===== config.mk =====
export PLATFORM = asap7
export DESIGN_NAME = alb_pipe
export DESIGN_NICKNAME = d
export VERILOG_FILES = /design/src/rtl/alb_pipe.sv
export SDC_FILE = /design/constraint.sdc
export NUM_CORES = 1
export LEC_CHECK = 0
export BUFFER_PORTS_ARGS = -buffer_cell BUFx2_ASAP7_75t_R
export CORE_MARGIN = 1
export CORE_UTILIZATION = 60
export CORNER = TC
export CTS_CLUSTER_SIZE = 10
export DETAILED_ROUTE_END_ITERATION = 16
export PLACE_DENSITY = 0.81
export SLEW_MARGIN = 10
export SYNTH_ARGS = -nofsm -noshare
export SYNTH_HDL_FRONTEND = slang
export SYNTH_SLANG_ARGS = --single-unit

===== constraint.sdc =====
# times in ps, capacitances in fF
create_clock -name clk -period 630 [get_ports clk]
set_clock_uncertainty 5 [all_clocks]
set_input_delay 126 -clock clk [delete_from_list [all_inputs] [get_ports clk]]
set_output_delay 126 -clock clk [all_outputs]
set_load 10 [all_outputs]

===== src/rtl/alb_pipe.sv =====
// alb_pipe: 8-opcode ALU behind a 2-stage valid/ready pipeline with a chained carry flag.
// Optional build macro ALB_PIPE_SAT_EN: signed saturation of ADD/SUB results on overflow.
module alb_pipe #(
    parameter int DATA_WIDTH = 8
) (
    input  logic                  clk,
    input  logic                  reset,
    input  logic                  in_valid,
    output logic                  in_ready,
    input  logic [DATA_WIDTH-1:0] a,
    input  logic [DATA_WIDTH-1:0] b,
    input  logic [2:0]            i,
    input  logic                  ci,
    input  logic                  use_cf,
    output logic                  out_valid,
    input  logic                  out_ready,
    output logic [DATA_WIDTH-1:0] f,
    output logic                  co,
    output logic                  vo,
    output logic                  no,
    output logic                  zo
);

    localparam int W = DATA_WIDTH;

    localparam logic [2:0] OP_AND  = 3'b000;
    localparam logic [2:0] OP_ADD  = 3'b001;
    localparam logic [2:0] OP_OR   = 3'b010;
    localparam logic [2:0] OP_SUB  = 3'b011;
    localparam logic [2:0] OP_XOR  = 3'b100;
    localparam logic [2:0] OP_SHL  = 3'b101;
    localparam logic [2:0] OP_SHR  = 3'b110;
    localparam logic [2:0] OP_PASS = 3'b111;

    // Stage 1 state
    logic         s1_valid_q, s1_valid_d;
    logic [W-1:0] s1_a_q, s1_a_d;
    logic [W-1:0] s1_b_q, s1_b_d;
    logic [2:0]   s1_i_q, s1_i_d;
    logic         s1_cin_q, s1_cin_d;

    // Stage 2 state
    logic         out_valid_q, out_valid_d;
    logic [W-1:0] f_q, f_d;
    logic         co_q, co_d;
    logic         vo_q, vo_d;
    logic         no_q, no_d;
    logic         zo_q, zo_d;

    logic         cf_q, cf_d;

    logic         s1_load;
    logic         s2_load;
    logic         cf_fwd;

    logic [W-1:0] b_op;
    logic [W:0]   sum;
    logic [W-1:0] alu_f;
    logic         alu_co;
    logic         alu_vo;

    assign in_ready  = !s1_valid_q || !out_valid_q || out_ready;
    assign s1_load   = in_valid && in_ready;
    assign s2_load   = s1_valid_q && (!out_valid_q || out_ready);

    assign out_valid = out_valid_q;
    assign f         = f_q;
    assign co        = co_q;
    assign vo        = vo_q;
    assign no        = no_q;
    assign zo        = zo_q;

    // Combinational ALU on the stage-1 beat.
    always_comb begin
        // NOTE: every always_comb output gets a default first so no path can infer a latch.
        alu_f  = '0;
        alu_co = 1'b0;
        alu_vo = 1'b0;
        b_op   = (s1_i_q == OP_SUB) ? ~s1_b_q : s1_b_q;
        sum    = {1'b0, s1_a_q} + {1'b0, b_op} + {{W{1'b0}}, s1_cin_q};
        case (s1_i_q)
            OP_AND:  alu_f = s1_a_q & s1_b_q;
            OP_ADD: begin
                alu_f  = sum[W-1:0];
                alu_co = sum[W];
                alu_vo = (s1_a_q[W-1] == s1_b_q[W-1]) && (sum[W-1] != s1_a_q[W-1]);
            end
            OP_OR:   alu_f = s1_a_q | s1_b_q;
            OP_SUB: begin
                alu_f  = sum[W-1:0];
                alu_co = sum[W];
                alu_vo = (s1_a_q[W-1] != s1_b_q[W-1]) && (sum[W-1] != s1_a_q[W-1]);
            end
            OP_XOR:  alu_f = s1_a_q ^ s1_b_q;
            OP_SHL: begin
                alu_f  = {s1_a_q[W-2:0], s1_cin_q};
                alu_co = s1_a_q[W-1];
            end
            OP_SHR: begin
                alu_f  = {s1_cin_q, s1_a_q[W-1:1]};
                alu_co = s1_a_q[0];
            end
            OP_PASS: alu_f = s1_a_q;
            default: alu_f = '0;
        endcase
`ifdef ALB_PIPE_SAT_EN
        if (alu_vo)
            alu_f = s1_a_q[W-1] ? {1'b1, {(W-1){1'b0}}} : {1'b0, {(W-1){1'b1}}};
`endif
    end

    // A beat accepted while an older beat leaves S1 must see that beat's carry, not the stale flag.
    assign cf_fwd = s2_load ? alu_co : cf_q;

    always_comb begin
        s1_valid_d  = s1_valid_q;
        s1_a_d      = s1_a_q;
        s1_b_d      = s1_b_q;
        s1_i_d      = s1_i_q;
        s1_cin_d    = s1_cin_q;
        out_valid_d = out_valid_q;
        f_d         = f_q;
        co_d        = co_q;
        vo_d        = vo_q;
        no_d        = no_q;
        zo_d        = zo_q;
        cf_d        = cf_q;

        if (s1_load) begin
            s1_valid_d = 1'b1;
            s1_a_d     = a;
            s1_b_d     = b;
            s1_i_d     = i;
            s1_cin_d   = use_cf ? cf_fwd : ci;
        end else if (s2_load) begin
            s1_valid_d = 1'b0;
        end

        if (s2_load) begin
            out_valid_d = 1'b1;
            f_d         = alu_f;
            co_d        = alu_co;
            vo_d        = alu_vo;
            no_d        = alu_f[W-1];
            zo_d        = (alu_f == '0);
            cf_d        = alu_co;
        end else if (out_valid_q && out_ready) begin
            out_valid_d = 1'b0;
        end
    end

    always_ff @(posedge clk) begin
        // NOTE: sequential state uses non-blocking assignments so every flop samples pre-edge values.
        if (reset) begin
            s1_valid_q  <= 1'b0;
            out_valid_q <= 1'b0;
            f_q         <= '0;
            co_q        <= 1'b0;
            vo_q        <= 1'b0;
            no_q        <= 1'b0;
            zo_q        <= 1'b0;
            cf_q        <= 1'b0;
        end else begin
            s1_valid_q  <= s1_valid_d;
            out_valid_q <= out_valid_d;
            f_q         <= f_d;
            co_q        <= co_d;
            vo_q        <= vo_d;
            no_q        <= no_d;
            zo_q        <= zo_d;
            cf_q        <= cf_d;
        end
    end

    // NOTE: stage-1 payload is qualified by s1_valid_q, so it carries no reset.
    always_ff @(posedge clk) begin
        s1_a_q   <= s1_a_d;
        s1_b_q   <= s1_b_d;
        s1_i_q   <= s1_i_d;
        s1_cin_q <= s1_cin_d;
    end

endmodule


==> results_dict.tcl, run 1 <==
set metrics [dict create \
    power.leakage_nw 35.7 \
    yosysSeqAreaShare_pct 22.5 \
    port_buffers 38 \
    place.gp.congestion 0.594 \
    postCtsSetupBuffers 0 \
    crit_end "zo" \
    outcome "finished clean" \
    cts_tree "built" \
    required_ps 667 \
    antenna_cells 0 \
    die_area_sq_um 112 \
    finalPower_uw 247 \
    drive_gt1_share_pct 38.9 \
    layout_setup_ws_ps 113 \
    relSlewSlack_pct 52.4 \
    syn_area_per_cell_sq_um 0.121 \
    cts_buffer_depth 2 \
    hold_violations 0 \
    grt_max_degree 34 \
    routed_wl_um 927 \
    dp.final_hpwl_um 685 \
    start_util_pct 61.7 \
    grt-ovfl-total 0 \
    placed_cells 432 \
    crit_chain "INVx4 > AND3x1 > XNOR2x2 > FAx1 > INVx1 > FAx1 > AND2x2 > OA33x2 > AO211x2 > AND3x1 > OR3x1 > AND5x1 > AO32x2" \
    std_cell_rows 31 \
    synth.area.top_cells "DFFHQNx1 (23%), AO21x1 (7.0%), BUFx2 (4.5%)" \
    vdd_drop_max_uv 1780 \
    tns_ps 0 \
    nNetsFinal 404 \
    clkSinkCount 34 \
    drc 0 \
    grt_util_all_layers_pct 10.3 \
    clk_latency_ps 54 \
    ios 39 \
    synth_nets 392 \
    yosys_register_bits 34 \
    final_max_slew_viol_count 0 \
    h-tree-depth 2 \
    synth_top_area_share_pct 22.5 \
    clk_pin_slew_ps 36 \
    hold_path_class "flop to flop" \
    hold_start "f[5]" \
    synthTopCellsByCount "AO21x1 (35), INVx1 (35), DFFHQNx1 (34)" \
    finalSetupViolCount 0 \
    critPathCaptureType "flop" \
    synthCells 365 \
    cp_num_cells 13 \
    worstPathArrival_ps 554 \
    die_w_um 10.6 \
    worstMarginPinSlew_ps 152 \
    crit_family "simple AND/OR/NAND/NOR gates" \
    worst-path-max-fanout 20 \
    cp-start-kind "flop" \
    ff2ff_path_depth 13 \
    chipHeight_um 10.6 \
    grt_pass1_wl_mm 1.48 \
    area_growth_pct 6.49 \
    crit_slowest_cell "DFFHQNx1" \
    syn_area_sq_um 44.0 \
    instances_no_fill 440 \
    place_ws_ps 120 \
    timing.fmax_mhz 1940 \
    synth.distinct_cells 42 \
    post_drt_wl_per_cell_um 2.11 \
    cts_root_buf "BUFx2" \
    r2r_start "s1_i_q[0]" \
    min_period_over_period_pct 82.0 \
    worst-path-buf-inv 2 \
    maxCapViolations 0 \
    yosys_warnings 1 \
    grt_pass1_vias 3202 \
    synthFlopType "DFFHQNx1" \
    vias 3439 \
    ant_nets 0 \
    r2r-end "zo" \
    synth_top_cell_by_area "DFFHQNx1" \
    numCtsBuffers 5 \
    path_class "flop to flop" \
    rrSetupSlack_ps 113 \
    cts-resized-gates 0 \
    first_iter_violations 66 \
    cpPeakStageDelay_ps 69 \
    rsz0062_at_grt "false" \
    ctsHoldBuffers 0 \
    fin_crit_ps 517 \
    ys_async_sr_fraction_pct 0 \
    core_area_sq_um 71.4 \
    drt_first_pass_iters 4 \
    via_per_inst 7.82 \
    power_density_nw_per_um2 5270 \
    cp-startpoint "s1_i_q[0]" \
]
==> through the flow <==
stage               hold slack [ps]  util, %  area [sq um]
floorplan                      50.6        -          44.0
global placement               52.6     64.1          45.8
detailed placement             53.6     64.1          45.8
CTS                            53.4     65.7          46.9
global route                   55.3     65.7          46.9
finish                         53.0     65.7          46.9
==> state kept, by name, indices dropped and copies added (netlist names), 3 cells and up <==
| register | count |
|---|---|
| s1_i_q | 3 |
| s1_a_q | 8 |
| f | 8 |
| s1_b_q | 8 |
==> cell usage in the layout (no fill, tap or decap), types with 13 or more instances in the layout <==
master	instances
BUFx2	43
INVx1	35
AO21x1	35
DFFHQNx1	34
AND3x1	20
NAND2x1	19
OA21x2	18
OR3x1	15
AND4x1	14
OA211x2	14
NOR2x1	13
==> cells by family (layout without fill, tap and decap cells) <==
logic type,after synthesis,after routing,share of synthesized area (%)
xor gates and xnor gates,15,15,5.49
AOI/OAI and AO/OA,120,120,33.9
adders and majority gates,5,5,1.82
and+or+nand+nor,117,117,25.1
DFF,34,34,22.5
buffers and inverters,74,87,11.1
==> worst register-to-register path: cells and delay by family (launching register included) <==
kind,cells,stage delay (ps)
AOI/OAI and AO/OA,3,88
buffers and inverters,2,51
DFF,1,69
and+or+nand+nor,5,176
adders and majority gates,2,71
xor gates and xnor gates,1,47
==> metal layers <==
metal | global-route usage (%) | vias up | wire, um
M1 | - | 1326 | -
M2 | 23.1 | 1816 | 329
M3 | 21.2 | 255 | 463
M4 | 2.48 | 42 | 102
M5 | 3.27 | 0 | 31
M6 | 0 | 0 | 0
M7 | 0 | - | 0
==> worst min path at each step <==
stage,endpoint,slack (ps),depth (start not counted)
6_report,f[5],53,1
5_1_grt,co,55,1
4_1_cts,f[5],53,1
3_5_place_dp,co,54,1
3_3_place_gp,cf_q,53,1
2_1_floorplan,cf_q,51,1
==> where the power goes <==
group          total, mW  switching, mW  internal, mW
sequential        0.0796        0.00946        0.0701
clock             0.0569         0.0237        0.0332
combinational      0.111         0.0578        0.0530
total              0.247         0.0910         0.156
==> cell type report <==
| type | instances | area, sq um |
|---|---|---|
| sequential | 34 | 9.91 |
| tap | 62 | 1.81 |
| multi-input combinational | 257 | 29.2 |
| inverter | 36 | 1.62 |
| timing repair buffer | 43 | 3.21 |
| clock buffer | 8 | 1.12 |
| fill | 406 | 24.5 |
Power figures use the tool's default switching activity.
==> run 2: changes to the inputs <==
Settings changed: ABC_AREA set to 1, CORE_UTILIZATION 60 to 59, PLACE_DENSITY 0.81 to 0.8.
Clock period 630 ps to 482 ps, I/O delays scaled along.
==> results_dict.tcl, run 2 <==
set metrics [dict create \
    port_buffers 38 \
    ant_nets 0 \
    grt-ovfl-total 0 \
    synth.area.top_cells "DFFHQNx1 (23%), NOR2x1 (9.7%), AOI21x1 (8.5%)" \
    maxCapViolations 0 \
    drc 0 \
    synth_top_area_share_pct 23.4 \
    synthCells 372 \
    ff2ff_path_depth 15 \
    layout_common_cells "INVx1 (58), NOR2x1 (47), BUFx2 (43), DFFHQNx1 (34), AO21x1 (33)" \
    ys_async_sr_fraction_pct 0 \
    dp.final_hpwl_um 593 \
    grt_pass1_vias 2908 \
    critPathCaptureType "flop" \
    numCtsBuffers 5 \
    outcome "finished clean" \
    required_ps 518 \
    synthTopCellsByCount "INVx1 (58), NOR2x1 (47), DFFHQNx1 (34)" \
    yosys_warnings 1 \
    finalSetupViolCount 0 \
    cts_tree "built" \
    synth_nets 399 \
    area_growth_pct 9.30 \
    place_ws_ps 48.3 \
    timing.hold.ws_ps 48.6 \
    start_util_pct 60.0 \
    grt_pass1_wl_mm 1.27 \
    chipHeight_um 10.5 \
    std_cell_rows 31 \
    ios 39 \
    syn_area_per_cell_sq_um 0.114 \
    cp-startpoint "s1_i_q[1]" \
    yosys_register_bits 34 \
    final_common_cell "INVx1" \
    synthFlopType "DFFHQNx1" \
    postLayoutCellArea_sq_um 46.3 \
    yosysSeqAreaShare_pct 23.4 \
    grt_util_all_layers_pct 8.69 \
    first_iter_violations 28 \
    syn_area_sq_um 42.3 \
    post_drt_wl_per_cell_um 1.57 \
    h-tree-depth 2 \
    seq_area_sq_um 9.91 \
    worstPathArrival_ps 475 \
    ctsHoldBuffers 0 \
    fill_cells 398 \
    cts_buffer_depth 2 \
    final_max_slew_viol_count 0 \
    tns_ps 0 \
    die_area_sq_um 110 \
    nNetsFinal 429 \
    clk_latency_ps 54 \
    crit_end "zo" \
    worstMarginPinSlew_ps 179 \
    power.leakage_nw 35.3 \
    multi_input_comb_area_sq_um 28.0 \
    cts-resized-gates 0 \
    power_density_nw_per_um2 6230 \
    via_per_inst 6.53 \
    relSlewSlack_pct 44.2 \
    path_class "flop to flop" \
    postPlaceCellArea_sq_um 45.7 \
    synth.distinct_cells 34 \
    rrSetupSlack_ps 43 \
    timing.fmax_mhz 2280 \
    min_period_over_period_pct 91.1 \
    r2r_start "s1_i_q[1]" \
    r2r-end "zo" \
    die_w_um 10.5 \
    rsz0062_at_grt "false" \
    yosys.cell_count.top_type "INVx1" \
    cp-start-kind "flop" \
    synth_top_cell_by_area "DFFHQNx1" \
    vias 3038 \
    clk_pin_slew_ps 36 \
    vdd_drop_max_uv 1640 \
    worst-path-max-fanout 4 \
    hold_path_class "flop to flop" \
    drt_first_pass_iters 3 \
    fin_util_pct 65.6 \
    core_area_sq_um 70.5 \
    grt_max_degree 41 \
    antenna_cells 0 \
    routed_wl_um 732 \
    place.gp.congestion 0.593 \
    hold_violations 0 \
    postCtsSetupBuffers 0 \
    cts_root_buf "BUFx2" \
    clkSinkCount 34 \
    drive_gt1_share_pct 23.8 \
    layout_setup_ws_ps 43.0 \
    fin_crit_ps 439 \
]
==> run 2: cell types whose count changed after synthesis, sizes merged, moves of 18 or more <==
cell	before	now
OAI21	5	23
BUF	38	20
INV	36	61
NOR2	13	51
AOI21	7	31
==> run 2: worst max-delay path, cell delays in order, from the launching register on <==
cell	delay [ps]
DFFHQNx1	69
NOR2x2	19
NAND2x2	14
XOR2x2	30
FAx1	36
INVx1	28
FAx1	42
INVx1	37
NAND3x1	30
AOI21x1	16
OR2x2	27
AOI21x1	18
OAI21x1	13
NOR2x1	15
NAND3x1	12
AOI21x1	12
==> run 2: area by class of cell <==
| type | count | area share (%) |
|---|---|---|
| flip-flops and latches | 34 | 21.4 |
| inverters | 61 | 5.86 |
| clock inverters | 2 | 0.315 |
| multi-input cells | 257 | 60.5 |
| clock buffers | 6 | 1.04 |
| well taps | 62 | 3.91 |
| repair buffers | 43 | 6.93 |
==> run 2: per-stage QoR <==
step / power (mW) / std cells
2_1_floorplan: 0.231 / 372
3_3_place_gp: 0.244 / 457
3_5_place_dp: 0.245 / 457
4_1_cts: 0.289 / 465
5_1_grt: 0.299 / 465
6_report: 0.288 / 465
==> run 2: kinds of logic (layout without fill, tap and decap cells) <==
| logic type | count (synthesis) | in the layout | synth area share, % |
|---|---|---|---|
| AOI/OAI and AO/OA | 119 | 119 | 31.2 |
| xor gates and xnor gates | 10 | 10 | 3.82 |
| adders and majority gates | 2 | 2 | 0.964 |
| buffers and inverters | 81 | 112 | 10.4 |
| DFF | 34 | 34 | 23.4 |
| and+or+nand+nor | 126 | 126 | 30.2 |
==> run 2: worst min-delay path by stage <==
| stage | start | to | slack (ps) | depth (start not counted) |
|---|---|---|---|---|
| after global placement | s1_cin_q | s1_cin_q | 48 | 1 |
| final | s1_cin_q | s1_cin_q | 49 | 1 |
| after detailed placement | s1_cin_q | s1_cin_q | 48 | 1 |
| after floorplan | s1_cin_q | s1_cin_q | 46 | 1 |
| after CTS | s1_cin_q | s1_cin_q | 48 | 1 |
| after global routing | reset | vo | 47 | 2 |
==> run 2: power breakdown <==
group          total, mW  switching (mW)  internal, mW
Combinational      0.140          0.0881        0.0518
Sequential         0.102          0.0102        0.0915
Clock             0.0466          0.0306        0.0160
Total              0.288           0.129         0.159
==> run 2: routing by layer <==
layer	share of wire, %	GRT usage [%]	vias to the layer above	routed length (um)
M4	10	2.28	26	75
M7	0	0	-	0
M6	0	0	0	0
M3	50	18.1	143	363
M2	37	19.2	1602	268
M1	-	-	1267	-
M5	3.1	2.56	0	23
==> run 3: changes to the inputs <==
Settings changed: REMOVE_ABC_BUFFERS set to 1.
==> results_dict.tcl, run 3 (synthesis results as in run 2) <==
set metrics [dict create \
    crit_slowest_cell "DFFHQNx1" \
    layout_setup_ws_ps 49.0 \
    drc 0 \
    via_per_inst 6.65 \
    crit_chain "NOR2x2 > NAND2x2 > XOR2x2 > FAx1 > INVx1 > FAx1 > INVx1 > NAND3x1 > AOI21x1 > OR2x2 > AOI21x1 > OAI21x1 > NOR2x1 > NAND3x1 > AOI21x1" \
    vias 3090 \
    cpPeakStageDelay_ps 68 \
    worst-path-max-fanout 4 \
    final_common_cell "INVx1" \
    rrSetupSlack_ps 49 \
    numCtsBuffers 5 \
    r2r_start "s1_i_q[0]" \
    hold_violations 0 \
    place_ws_ps 55.6 \
    dp.final_hpwl_um 613 \
    h-tree-depth 2 \
    finalSetupViolCount 0 \
    crit_top_cell "AOI21x1" \
    vdd_drop_max_uv 1590 \
    drive_gt1_share_pct 23.8 \
    nNetsFinal 429 \
    core_area_sq_um 70.5 \
    power.leakage_nw 35.3 \
    start_util_pct 60.0 \
    cts_root_buf "BUFx2" \
    cts_tree "built" \
    chipHeight_um 10.5 \
    die_area_sq_um 110 \
    routed_wl_um 748 \
    timing.fmax_mhz 2310 \
    fill_cells 418 \
    cts-resized-gates 0 \
    postLayoutCellArea_sq_um 46.3 \
    r2r-end "zo" \
    grt_pass1_vias 2960 \
    critPathCaptureType "flop" \
    crit_family "simple AND/OR/NAND/NOR gates" \
    min_to "s1_cin_q" \
    layout_common_cells "INVx1 (58), NOR2x1 (47), BUFx2 (43), DFFHQNx1 (34), AO21x1 (33)" \
    antenna_cells 0 \
    relSlewSlack_pct 42.2 \
    die_w_um 10.5 \
    grt_util_all_layers_pct 8.83 \
    maxCapViolations 0 \
    worst-path-buf-inv 2 \
    cp-start-kind "flop" \
    rsz0062_at_grt "false" \
    fin_util_pct 65.6 \
    whs_path_depth 1 \
    outcome "finished clean" \
    first_iter_violations 46 \
    hold_start "s1_cin_q" \
    required_ps 517 \
    area_growth_pct 9.30 \
    power_density_nw_per_um2 6230 \
    grt_max_degree 41 \
    drt_first_pass_iters 3 \
    worstPathArrival_ps 468 \
    clkSinkCount 34 \
    std_cell_rows 31 \
    ant_nets 0 \
    path_class "flop to flop" \
    postPlaceCellArea_sq_um 45.7 \
    port_buffers 38 \
    cts_buffer_depth 2 \
    ff2ff_path_depth 15 \
    fin_crit_ps 433 \
    clk_latency_ps 54 \
    timing.hold.ws_ps 47.2 \
    grt_pass1_wl_mm 1.28 \
    ios 39 \
    grt-ovfl-total 0 \
    clk_pin_slew_ps 35 \
    worstMarginPinSlew_ps 185 \
    min_period_over_period_pct 89.8 \
    postCtsSetupBuffers 0 \
    place.gp.congestion 0.593 \
    final_max_slew_viol_count 0 \
    post_drt_wl_per_cell_um 1.61 \
    ctsHoldBuffers 0 \
    hold_path_class "flop to flop" \
]
run 3: cell counts in the layout (fill, tap and decap cells not counted):
Identical to the previous run, type by type.
run 3: how the worst max path moves through the flow:
stage          cells past startpoint  startpoint  slack, ps  end
4_1_cts                           15   s1_i_q[0]         51   zo
3_3_place_gp                      15   s1_i_q[0]         63   zo
5_1_grt                           15   s1_i_q[0]         32   zo
3_5_place_dp                      15   s1_i_q[0]         56   zo
2_1_floorplan                     15   s1_i_q[1]        -37   zo
6_report                          15   s1_i_q[0]         49   zo
run 3: area by class of cell:
type	count	area, sq um	share of cell area, %
sequential	34	9.91	21.4
timing repair buffer	43	3.21	6.93
multi-input combinational	257	28.0	60.5
inverter	61	2.71	5.86
clock buffer	6	0.481	1.04
tap	62	1.81	3.91
clock inverter	2	0.146	0.315
run 3: power by group:
| group | switching (mW) | leakage (nW) | internal, mW | total [mW] |
|---|---|---|---|---|
| sequential | 0.0103 | 7.73 | 0.0916 | 0.102 |
| combinational | 0.0884 | 26.9 | 0.0518 | 0.140 |
| clock | 0.0303 | 0.631 | 0.0160 | 0.0464 |
run 3: stage by stage:
stage | std cells | setup TNS [ps] | power, mW
finish | 465 | 0 | 0.289
global route | 465 | 0 | 0.299
CTS | 465 | 0 | 0.290
detailed placement | 457 | 0 | 0.246
global placement | 457 | 0 | 0.244
floorplan | 352 | -53.7 | 0.226
run 3: metal layers:
metal | wire (um) | global-route usage [%] | vias up
M7 | 0 | 0 | -
M6 | 0 | 0 | 0
M5 | 25 | 2.60 | 0
M4 | 74 | 2.09 | 24
M3 | 368 | 18.0 | 167
M2 | 280 | 20.1 | 1632
M1 | - | - | 1267
run 3: worst register-to-register path, delay by kind of cell, from the launching register on:
family / cells / stage delay [ps]
simple gates: 6 / 121
buf+inv: 2 / 64
flops: 1 / 68
compound gates: 4 / 59
xor+xnor: 1 / 31
fa+ha+maj: 2 / 72
